**config.mk**
```make
export PLATFORM = asap7
export DESIGN_NAME = bit_pipeline
export DESIGN_NICKNAME = d
export VERILOG_FILES = /design/src/rtl/bit_pipeline_pkg.sv /design/src/rtl/bit_pipeline_stage.sv /design/src/rtl/bit_pipeline.sv
export SDC_FILE = /design/constraint.sdc
export NUM_CORES = 1
export LEC_CHECK = 0
export BUFFER_PORTS_ARGS = -buffer_cell BUFx2_ASAP7_75t_R
export CAP_MARGIN = 20
export CORE_MARGIN = 1
export CORE_UTILIZATION = 30
export CORNER = BC
export DETAILED_ROUTE_END_ITERATION = 10
export MAX_ROUTING_LAYER = M5
export SYNTH_ARGS = -nofsm -noshare
export SYNTH_HDL_FRONTEND = slang
export SYNTH_SLANG_ARGS = --single-unit
```
**constraint.sdc**
```tcl
# times in ps, capacitances in fF
create_clock -name CLK -period 160 [get_ports CLK]
set_input_delay 48 -clock CLK [delete_from_list [all_inputs] [get_ports CLK]]
set_output_delay 48 -clock CLK [all_outputs]
set_load 10 [all_outputs]
```
**src/rtl/bit_pipeline_pkg.sv**
```systemverilog
// Shared defaults for the bit_pipeline elastic register pipeline.
package bit_pipeline_pkg;

  localparam int DEFAULT_DATA_SIZE  = 8;
  localparam int DEFAULT_PIPE_DEPTH = 3;
  localparam int DEFAULT_COUNT_SIZE = 16;

endpackage

```
**src/rtl/bit_pipeline_stage.sv**
```systemverilog
// One pipeline stage: a data register plus valid flag that moves only when advanced.
module bit_pipeline_stage
  import bit_pipeline_pkg::*;
#(
  parameter int DATA_SIZE = DEFAULT_DATA_SIZE
) (
  input  logic                 i_clk,
  input  logic                 i_rst,
  input  logic                 i_flush,
  input  logic                 i_advance,
  input  logic                 i_valid,
  input  logic [DATA_SIZE-1:0] i_data,
  output logic                 o_valid,
  output logic [DATA_SIZE-1:0] o_data
);

  logic                 r_valid;
  logic [DATA_SIZE-1:0] r_data;

  // Flush drops only the valid flag; the data register keeps its last contents.
  always_ff @(posedge i_clk) begin
    if (i_rst) begin
      r_valid <= 1'b0;
      r_data  <= '0;
    end else begin
      if (i_flush) begin
        r_valid <= 1'b0;
      end else if (i_advance) begin
        r_valid <= i_valid;
      end
      if (i_advance && i_valid) begin
        r_data <= i_data;
      end
    end
  end

  assign o_valid = r_valid;
  assign o_data  = r_data;

endmodule

```
**src/rtl/bit_pipeline.sv**
```systemverilog
// Elastic valid/ready register pipeline with bubble collapse, flush and an optional
// output-handshake counter built only when BIT_PIPELINE_COUNT_EN is defined.
module bit_pipeline
  import bit_pipeline_pkg::*;
#(
  parameter int DATA_SIZE  = DEFAULT_DATA_SIZE,
  parameter int PIPE_DEPTH = DEFAULT_PIPE_DEPTH,
  parameter int COUNT_SIZE = DEFAULT_COUNT_SIZE
) (
  input  logic                  CLK,
  input  logic                  RST,
  input  logic                  FLUSH,
  input  logic [DATA_SIZE-1:0]  DATA_IN,
  input  logic                  DATA_IN_VALID,
  output logic                  DATA_IN_READY,
  output logic [DATA_SIZE-1:0]  DATA_OUT,
  output logic                  DATA_OUT_VALID,
  input  logic                  DATA_OUT_READY,
  output logic [COUNT_SIZE-1:0] TRANSFER_COUNT
);

  logic [PIPE_DEPTH-1:0] w_valid;
  logic [DATA_SIZE-1:0]  w_data [PIPE_DEPTH];
  logic [PIPE_DEPTH-1:0] w_advance;
  logic                  w_in_ready;
  logic                  w_in_hs;

  // A stage may move when any stage at or downstream of it is empty, or the sink takes
  // a word; written as a flat OR per stage so no signal depends on its own bits.
  always_comb begin
    w_advance = '0;
    for (int i = 0; i < PIPE_DEPTH; i++) begin
      logic w_acc;
      w_acc = DATA_OUT_READY;
      for (int j = i; j < PIPE_DEPTH; j++) begin
        w_acc = w_acc | ~w_valid[j];
      end
      w_advance[i] = w_acc;
    end
  end

  assign w_in_ready = w_advance[0] & ~FLUSH & ~RST;
  assign w_in_hs    = DATA_IN_VALID & w_in_ready;

  for (genvar g = 0; g < PIPE_DEPTH; g++) begin : g_stage
    logic                 w_stage_valid;
    logic [DATA_SIZE-1:0] w_stage_data;

    if (g == 0) begin : g_head
      assign w_stage_valid = w_in_hs;
      assign w_stage_data  = DATA_IN;
    end else begin : g_body
      assign w_stage_valid = w_valid[g-1];
      assign w_stage_data  = w_data[g-1];
    end

    bit_pipeline_stage #(
      .DATA_SIZE (DATA_SIZE)
    ) u_stage (
      .i_clk     (CLK),
      .i_rst     (RST),
      .i_flush   (FLUSH),
      .i_advance (w_advance[g]),
      .i_valid   (w_stage_valid),
      .i_data    (w_stage_data),
      .o_valid   (w_valid[g]),
      .o_data    (w_data[g])
    );
  end

  assign DATA_IN_READY  = w_in_ready;
  assign DATA_OUT       = w_data[PIPE_DEPTH-1];
  assign DATA_OUT_VALID = w_valid[PIPE_DEPTH-1];

`ifdef BIT_PIPELINE_COUNT_EN
  logic                  w_out_hs;
  logic [COUNT_SIZE-1:0] r_count;

  assign w_out_hs = w_valid[PIPE_DEPTH-1] & DATA_OUT_READY;

  // Output handshakes still count in a flush cycle; reset wins over everything.
  always_ff @(posedge CLK) begin
    if (RST) begin
      r_count <= '0;
    end else if (w_out_hs) begin
      r_count <= r_count + COUNT_SIZE'(1);
    end
  end

  assign TRANSFER_COUNT = r_count;
`else
  assign TRANSFER_COUNT = '0;
`endif

endmodule

```
**asap7_excerpts/config.mk**
```make
# Some lines of asap7/config.mk
# A value set with ?= is a default, which the design's own settings replace.
export DONT_USE_CELLS          = *x1p*_ASAP7* *xp*_ASAP7*
export DONT_USE_CELLS          += SDF* ICG*
export IO_PLACER_H             ?= M4
export IO_PLACER_V             ?= M5
export MIN_ROUTING_LAYER       ?= M2
export MIN_CLK_ROUTING_LAYER   ?= M4
export MAX_ROUTING_LAYER       ?= M7
```
**asap7_excerpts/tech.lef**
```lef
# Some lines of asap7/lef/asap7_tech_1x_201209.lef
LAYER M1
  TYPE ROUTING ;
  DIRECTION VERTICAL ;
  PITCH 0.036 ;
  WIDTH 0.018 ;
END M1
LAYER M2
  TYPE ROUTING ;
  DIRECTION HORIZONTAL ;
  WIDTH 0.018 ;
  PITCH 0.045 0.036 ;
END M2
LAYER M3
  TYPE ROUTING ;
  DIRECTION VERTICAL ;
  PITCH 0.036 ;
  WIDTH 0.018 ;
END M3
LAYER M4
  TYPE ROUTING ;
  DIRECTION HORIZONTAL ;
  PITCH 0.048 ;
  WIDTH 0.024 ;
END M4
LAYER M5
  TYPE ROUTING ;
  DIRECTION VERTICAL ;
  PITCH 0.048 ;
  WIDTH 0.024 ;
END M5
LAYER M6
  TYPE ROUTING ;
  DIRECTION HORIZONTAL ;
  PITCH 0.064 ;
  WIDTH 0.032 ;
END M6
LAYER M7
  TYPE ROUTING ;
  DIRECTION VERTICAL ;
  PITCH 0.064 ;
  WIDTH 0.032 ;
  TYPE ROUTING ;
  DIRECTION VERTICAL ;
END M7
# Some lines of asap7/lef/asap7sc7p5t_28_R_1x_220121a.lef
SITE asap7sc7p5t
  CLASS CORE ;
  SIZE 0.054 BY 0.270 ;
END asap7sc7p5t
```
**asap7_excerpts/setRC.tcl**
```tcl
# Some lines of asap7/setRC.tcl
# kohm/um and fF/um, for estimates until the routed wires are extracted.
set_layer_rc -layer M2 -resistance 4.62311E-02 -capacitance 1.84542E-01
set_layer_rc -layer M3 -resistance 3.63251E-02 -capacitance 1.53955E-01
set_layer_rc -layer M4 -resistance 2.03083E-02 -capacitance 1.89434E-01
set_layer_rc -layer M5 -resistance 1.93005E-02 -capacitance 1.71593E-01
set_layer_rc -layer M6 -resistance 1.18619E-02 -capacitance 1.76146E-01
set_layer_rc -layer M7 -resistance 1.25311E-02 -capacitance 1.47030E-01
set_wire_rc -signal -resistance 3.23151E-02 -capacitance 1.73323E-01
set_wire_rc -clock -resistance 5.13971E-02 -capacitance 1.44549E-01
```
**asap7_excerpts/cells.lib**
```liberty
/* Excerpt of the cell library that the flow read, with its values unchanged. It holds, for a
   selection of cell families, the type with the most total area after synthesis. It also covers
   part of the worst setup path after layout. Delay tables are given for some arcs of that path.
   Units and nominal conditions, the same in each file, are given once. Other cells, attributes and
   tables are omitted. */
/* asap7/lib/NLDM/asap7sc7p5t_AO_RVT_FF_nldm_211120.lib.gz */
library (asap7sc7p5t_AO_RVT_FF_nldm_211120) {
  delay_model : table_lookup;
  capacitive_load_unit (1,ff);
  leakage_power_unit : "1pW";
  time_unit : "1ps";
  voltage_unit : "1V";
  nom_temperature : 0;
  nom_voltage : 0.77;
  operating_conditions (PVT_0P77V_0C) {
    process : 1;
    temperature : 0;
    voltage : 0.77;
  }
  cell (AOI211x1_ASAP7_75t_R) {
    area : 0.17496;
    leakage_power () {
      value : 49.4074;
    }
    pin (Y) {
      direction : output;
      function : "(!A1 * !B * !C) + (!A2 * !B * !C)";
    }
    pin (A1) {
      direction : input;
      capacitance : 0.91577;
      rise_capacitance : 0.9071;
      fall_capacitance : 0.91577;
    }
    pin (A2) {
      direction : input;
      capacitance : 0.997;
      rise_capacitance : 0.981187;
      fall_capacitance : 0.997;
    }
    pin (B) {
      direction : input;
      capacitance : 0.975073;
      rise_capacitance : 0.958762;
      fall_capacitance : 0.975073;
    }
    pin (C) {
      direction : input;
      capacitance : 1.05968;
      rise_capacitance : 1.05968;
      fall_capacitance : 1.05803;
    }
  }
}
/* asap7/lib/NLDM/asap7sc7p5t_INVBUF_RVT_FF_nldm_220122.lib.gz */
library (asap7sc7p5t_INVBUF_RVT_FF_nldm_211120) {
  cell (BUFx2_ASAP7_75t_R) {
    area : 0.0729;
    leakage_power () {
      value : 86.9786;
    }
    pin (Y) {
      direction : output;
      function : "A";
    }
    pin (A) {
      direction : input;
      capacitance : 0.577042;
      rise_capacitance : 0.577042;
      fall_capacitance : 0.576706;
    }
  }
  cell (INVx1_ASAP7_75t_R) {
    area : 0.04374;
    leakage_power () {
      value : 32.6162;
    }
    pin (Y) {
      direction : output;
      function : "!A";
    }
    pin (A) {
      direction : input;
      capacitance : 0.683716;
      rise_capacitance : 0.683678;
      fall_capacitance : 0.683716;
    }
  }
}
/* asap7/lib/NLDM/asap7sc7p5t_OA_RVT_FF_nldm_211120.lib.gz */
library (asap7sc7p5t_OA_RVT_FF_nldm_211120) {
  cell (OA21x2_ASAP7_75t_R) {
    area : 0.10206;
    leakage_power () {
      value : 118.393;
    }
    pin (Y) {
      direction : output;
      function : "(A1 * B) + (A2 * B)";
    }
    pin (A1) {
      direction : input;
      capacitance : 0.618357;
      rise_capacitance : 0.61012;
      fall_capacitance : 0.618357;
    }
    pin (A2) {
      direction : input;
      capacitance : 0.64849;
      rise_capacitance : 0.64849;
      fall_capacitance : 0.648421;
    }
    pin (B) {
      direction : input;
      capacitance : 0.636321;
      rise_capacitance : 0.636321;
      fall_capacitance : 0.629252;
    }
  }
}
/* asap7/lib/NLDM/asap7sc7p5t_SIMPLE_RVT_FF_nldm_211120.lib.gz */
library (asap7sc7p5t_SIMPLE_RVT_FF_nldm_250407) {
  lu_table_template (delay_template_7x7) {
    variable_1 : input_net_transition;
    variable_2 : total_output_net_capacitance;
  }
  cell (OR4x2_ASAP7_75t_R) {
    area : 0.11664;
    pin (Y) {
      direction : output;
      function : "(A) + (B) + (C) + (D)";
      timing () {
        related_pin : "B";
        timing_sense : positive_unate;
        timing_type : combinational;
        cell_fall (delay_template_7x7) {
          index_1 ("5, 10, 20, 40, 80, 160, 320");
          index_2 ("1.44, 2.88, 5.76, 11.52, 23.04, 46.08, 92.16");
          values ( \
            "29.8717, 33.1507, 38.3997, 46.9631, 61.7912, 89.2768, 142.968", \
            "30.8259, 34.1029, 39.3493, 47.9398, 62.7563, 90.2492, 143.932", \
            "32.9434, 36.2135, 41.4584, 50.0531, 64.878, 92.3593, 146.064", \
            "37.3771, 40.6596, 45.8911, 54.5205, 69.3496, 96.8391, 150.498", \
            "44.4799, 47.8801, 53.2879, 62.0729, 77.0979, 104.695, 158.35", \
            "56.2807, 59.8286, 65.4319, 74.3739, 89.5481, 117.317, 171.186", \
            "75.3103, 79.1121, 85.0391, 94.3249, 109.75, 137.565, 191.492" \
          );
        }
      }
    }
    pin (A) {
      direction : input;
      capacitance : 0.656953;
      rise_capacitance : 0.656953;
      fall_capacitance : 0.655805;
    }
    pin (B) {
      direction : input;
      capacitance : 0.61397;
      rise_capacitance : 0.602273;
      fall_capacitance : 0.61397;
    }
    pin (C) {
      direction : input;
      capacitance : 0.611683;
      rise_capacitance : 0.599487;
      fall_capacitance : 0.611683;
    }
    pin (D) {
      direction : input;
      capacitance : 0.629715;
      rise_capacitance : 0.616013;
      fall_capacitance : 0.629715;
    }
  }
}
/* asap7/lib/NLDM/asap7sc7p5t_SEQ_RVT_FF_nldm_220123.lib */
library (asap7sc7p5t_SEQ_RVT_FF_nldm_220123) {
  lu_table_template (delay_template_7x7) {
    variable_1 : input_net_transition;
    variable_2 : total_output_net_capacitance;
  }
  cell (DFFHQNx1_ASAP7_75t_R) {
    area : 0.2916;
    leakage_power () {
      value : 150.698;
    }
    pin (QN) {
      direction : output;
      function : "IQN";
    }
    pin (CLK) {
      direction : input;
      capacitance : 0.52201;
      rise_capacitance : 0.517449;
      fall_capacitance : 0.52201;
    }
    pin (D) {
      direction : input;
      capacitance : 0.62135;
      rise_capacitance : 0.62135;
      fall_capacitance : 0.619256;
    }
    ff (IQN,IQNN) {
      clocked_on : "CLK";
      next_state : "!D";
    }
  }
  cell (DFFHQNx2_ASAP7_75t_R) {
    area : 0.30618;
    pin (QN) {
      direction : output;
      function : "IQN";
      timing () {
        related_pin : "CLK";
        timing_sense : non_unate;
        timing_type : rising_edge;
        cell_fall (delay_template_7x7) {
          index_1 ("5, 10, 20, 40, 80, 160, 320");
          index_2 ("1.44, 2.88, 5.76, 11.52, 23.04, 46.08, 92.16");
          values ( \
            "39.9083, 43.9944, 50.5164, 60.307, 76.102, 104.324, 158.391", \
            "41.4538, 45.5373, 52.0612, 61.8517, 77.669, 105.848, 159.919", \
            "44.188, 48.2708, 54.794, 64.5851, 80.403, 108.583, 162.654", \
            "48.1432, 52.2227, 58.7419, 68.5314, 84.3531, 112.534, 166.609", \
            "53.3144, 57.3981, 63.9267, 73.7042, 89.5405, 117.754, 171.809", \
            "59.9845, 64.0592, 70.5744, 80.354, 96.1821, 124.364, 178.501", \
            "68.22, 72.2877, 78.7983, 88.5969, 104.403, 132.608, 186.727" \
          );
        }
      }
    }
    pin (CLK) {
      direction : input;
      capacitance : 0.521959;
      rise_capacitance : 0.517415;
      fall_capacitance : 0.521959;
    }
    pin (D) {
      direction : input;
      capacitance : 0.621553;
      rise_capacitance : 0.621553;
      fall_capacitance : 0.619432;
    }
    ff (IQN,IQNN) {
      clocked_on : "CLK";
      next_state : "!D";
    }
  }
}
```
**After elaboration in Yosys (flattened, before gate mapping)**

Index checks and enable logic that the tools add are counted.

- Bitwise gates (word level): 14
- Reduce and logical (&&, ||, !) cells: 4

Operators with widths:

| kind | number |
|---|---|
| $or A1 B1 Y1 | 6 |
| $not A1 Y1 | 5 |
| $and A1 B1 Y1 | 3 |
| $logic_and A1 B1 Y1 | 3 |
| $reduce_or A2 Y1 | 1 |

- Bits in registers: 27
- Input bits: 13
- Output and inout port bits: 26
- Word-level logic and storage cells: 24

**Depth between registers and ports, before layout**

- Word-level depth: 8
- Mapped depth: 5
- Mapped depth without buffers: 3

**Cells and area by module**

A second synthesis with hierarchy kept.

- Cell total of the unflattened synthesis: 180
- Area, all modules: 21.987 um2

By module, submodules not included:

| module | instances | cells each | area each (um2) | seq. area each (um2) |
|---|---|---|---|---|
| bit_pipeline_stage | 3 | 51 | 6.663 | 2.624 |
| bit_pipeline | 1 | 27 | 1.997 | 0.000 |

**Least setup slack after synthesis**

OpenSTA, ideal clock, no wires.

- Path kind: reg2out
- From: register g_stage[2].u_stage.r_valid
- To: output port DATA_IN_READY
- Data arrival time: 138.3 ps
- Required time: 112.0 ps
- Setup slack: -26.3 ps
- Stages on the path, launching flop included: 4
- Path buffers: 1
- Cell sequence: DFFHQNx1 > OR4x2 > BUFx6f > AND2x2

- Cells in the longest elaborated chain, start to end: 4

Ends and longest elaborated chain:

| what | line | source |
|---|---|---|
| from (decl) | bit_pipeline_stage.sv:17 | `logic r_valid;` |
| from (signal assigned) | bit_pipeline_stage.sv:29 | `r_valid <= i_valid;` |
| $not A1 Y1 | bit_pipeline.sv:36 | `w_acc = w_acc \| ~w_valid[j];` |
| $or A1 B1 Y1 | bit_pipeline.sv:36 |  |
| $and A1 B1 Y1 (2 in a row) | bit_pipeline.sv:42 | `assign w_in_ready = w_advance[0] & ~FLUSH & ~RST;` |
| to (decl) | bit_pipeline.sv:15 | `output logic DATA_IN_READY,` |

Every way passes these cells.

**Final worst setup path**

Same ends and word-level chain as after synthesis.

**Use of the excerpt's cells after synthesis**

Cells by type:

| cell | number | area of all instances (um2) |
|---|---|---|
| DFFHQNx1 | 27 | 7.873 |
| AOI211x1 | 24 | 4.199 |
| OA21x2 | 19 | 1.939 |
| BUFx2 | 20 | 1.458 |
| INVx1 | 20 | 0.875 |
| OR4x2 | 1 | 0.117 |
| types not in the excerpt (9) | 20 | 2.552 |
| all cells | 131 | 19.012 |

**Cell delays on the worst setup path of the routed design**

With extracted wires. A load is pins plus wire; the timer also models wire resistance, so a delay can differ from the table's value at that load.

- Path kind: reg2out
- Launch clock arrival: 37.1 ps

Arcs:

| cell | timing arc | edges | input wire delay (ps) | slew at the input (ps) | fanout | load capacitance (fF) | arc delay (ps) | output arrival (ps) |
|---|---|---|---|---|---|---|---|---|
| DFFHQNx2 | CLK to QN | rise to fall | 0.0 | 31.8 | 2 | 1.78 | 47.4 | 84.5 |
| OR4x2 | B to Y | fall to fall | 0.3 | 17.3 | 2 | 2.46 | 34.5 | 119.3 |
| AND2x4 | B to Y | fall to fall | 0.4 | 15.0 | 1 | 2.69 | 16.4 | 136.1 |
| BUFx12f | A to Y | fall to fall | 0.2 | 7.0 | 1 | 10.27 | 13.6 | 149.9 |

- Data arrival time: 151.3 ps
- Required time: 112.0 ps
- Setup slack: -39.3 ps

==> results.tsv <==
metric	value	unit
Slew Limit Fails	0	
number of diodes	0	
Clock Skews	3.741	ps
DR vias	1089	
Post-DRT Antenna Nets	0	
first-pass GRT wire length	487	µm
CTS Hold Bufs	0	
CTS Sinks	27	
status	finished, violations left	
final core utilization	0.3781	
Synth top cells by count	DFFHQNx1 (27), AOI211x1 (24), BUFx2 (20), INVx1 (20), OA21x2 (19)	
pin count of the biggest net entering global routing	25	
cell with the most instances after synthesis	DFFHQNx1	
pwr dens	22080	nW/µm²
Max VDD drop	4255	µV
Post-Syn Instances	131	
HPWL Detailed	222.1	µm
post-synth cell types	15	
Root Driver	BUFx2	
Setup crit end kind	primary output	
Die Wd	9.960	µm
Inserted Clock Buffers	3	
Max-slew headroom	0.7846	
share of the yosys chip area belonging to registers	0.4141	
critical path type	reg2out	
CP max stage delay	47	ps
PnR worst setup slack	-39.27	ps
M3 wire length	117	µm
crit start category	flip-flop	
Mapped Area	19.01	µm²
Worst Hold Launch	DATA_IN_VALID	
failing checks	setup timing	
I/O pin total	39	
CP max FO	2	
Die Area	99.20	µm²
WP data required	112	ps
CTS H-tree lvls	1	
CTS clock-pin slew for the worst setup and hold paths	33	ps
Max Fclk	5018	MHz
WL/cell	1.377	µm
total negative setup slack	-60.65	ps
final worst path period share	1.245	
IO Port Bufs	22	
initial detailed-routing violation count	22	
row count	29	
Initial Util	0.3080	
worst r2r dst	g_stage[1].u_stage.o_data[4]$_SDFFE_PP0P_	
detailed-route wire length	296	µm
largest buffer count on any clock path	2	
core area	61.73	µm²
Final Hold Fails	0	
RR Startpoint	g_stage[2].u_stage.o_valid$_SDFFE_PP0P_	
worst-case reg-to-reg path depth	6	
Worst R2R Setup Slack	1	ps
ys async rst share	0	
CTS tree	done	
Buf/Inv on CP	1	
CP max-delay cell	DFFHQNx2	
GP Congestion	0.5169	
# fillers	302	
worst min-delay path category	in2reg	
DR DRC count	0	
DRT M2 WL	140	µm
First-pass DRT Iterations	2	
GR Overflow Total	0	
Skew-Pair Late Insertion Delay	38	ps
Avg Vias per Cell	5.065	
fraction of layout cells with a size suffix above 1	0.4076	
pre-CTS setup slack	-24.13	ps
unrepaired setup endpoints after global routing	true	
Primary FF master, synth	DFFHQNx1	
Die H	9.960	µm
PnR Total Power	515.3	µW
worst slew pin tran	68.93	ps
minimum clock period	199.3	ps
Final Setup Violations	2	
max cap viols	0	
Synth area leaders	DFFHQNx1 (41%), AOI211x1 (22%), OA21x2 (10%)	
hold depth	2	
Area Overhead vs Synth	22.78	%
GRT Util Overall	0.04927	
M4 WL	27	µm
synthesis-stage register bit count	27	
worst path cell trace	OR4x2 > AND2x4 > BUFx12f	
top cell type's share of synthesized area	0.4141	
Hold Slack	33.47	ps
Min-Delay Endpoint	g_stage[0].u_stage.o_valid$_SDFFE_PP0P_	
Post-Syn Area per Cell	0.1451	µm²
Top delay family on crit path	simple AND/OR/NAND/NOR gates	
P_leak	0.01308	µW
number of global-route vias before repair	1058	
Yosys top cell by area	DFFHQNx1	
Ys Warns	1	
Crit path arrival time	151	ps
Nets	171	
[power by group]
group	internal, µW	leakage (µW)	switching [µW]
logic	31.5	0.00825	66.1
registers	266	0.00447	6.98
clock network	68.4	0.000359	76.0
[routing by layer]
metal	vias up	GRT usage	part of all wire
M1	468	-	-
M2	560	0.09363	0.47
M3	48	0.05812	0.40
M4	13	0.02506	0.091
M5	0	0.01114	0.034
M6	0	-	0
M7	-	-	0
[sequential cells by signal (all words and copies together) (netlist names)]
register and flops:
g_stage.u_stage.o_data 24, g_stage.u_stage.o_valid 3
[cells in the final DEF, fill, tap and decap left out, drive strengths merged]
cell type  netlist  layout
NAND3            1       1
BUF             24      35
AND4             8       8
AND2             1       1
TIELO            1      16
NOR3             1       1
INV             20      20
OR4              1       1
OA21            19      19
DFFHQN          27      27
AOI211          24      24
NOR2             4       4
[kinds of logic after synthesis]
family | after synthesis | share of synthesized area
buf+inv | 44 | 0.1457
other cells | 1 | 0.002301
flops | 27 | 0.4141
compound gates | 43 | 0.3229
simple gates | 16 | 0.1150
[area by class of cell]
class                           instances  area [µm²]  area share
Multi-Input combinational cell         59       8.384      0.3592
Tie cell                               16      0.6998     0.02998
Timing Repair Buffer                   31       3.324      0.1424
Inverter                               20      0.9040     0.03873
Clock buffer                            4      0.4520     0.01936
Tap cell                               58       1.691     0.07245
Sequential cell                        27       7.888      0.3379
[worst max path at each step]
| stage | startpoint | endpoint | slack, ps | cells past startpoint |
|---|---|---|---|---|
| floorplan | g_stage[2].u_stage.o_valid$_SDFFE_PP0P_ | DATA_IN_READY | -17 | 3 |
| global route | g_stage[2].u_stage.o_valid$_SDFFE_PP0P_ | DATA_IN_READY | -44 | 3 |
| CTS | g_stage[2].u_stage.o_valid$_SDFFE_PP0P_ | DATA_IN_READY | -42 | 3 |
| finish | g_stage[2].u_stage.o_valid$_SDFFE_PP0P_ | DATA_IN_READY | -39 | 3 |
| global placement | DATA_OUT_READY | DATA_IN_READY | -24 | 4 |
| detailed placement | DATA_OUT_READY | DATA_IN_READY | -24 | 4 |
[metrics by stage]
| step | instances | instance area (µm²) |
|---|---|---|
| after floorplan | 146 | 19.74 |
| after global placement | 209 | 21.75 |
| after detailed placement | 209 | 21.75 |
| after CTS | 213 | 22.56 |
| after global routing | 215 | 23.34 |
| final | 215 | 23.34 |
[timing repair]
item,CTS,global route
setup buffers,0,2
endpoints found under the setup margin,10,10
pin swaps,2,9
resized for setup,14,22
Power figures use the tool's default switching activity.
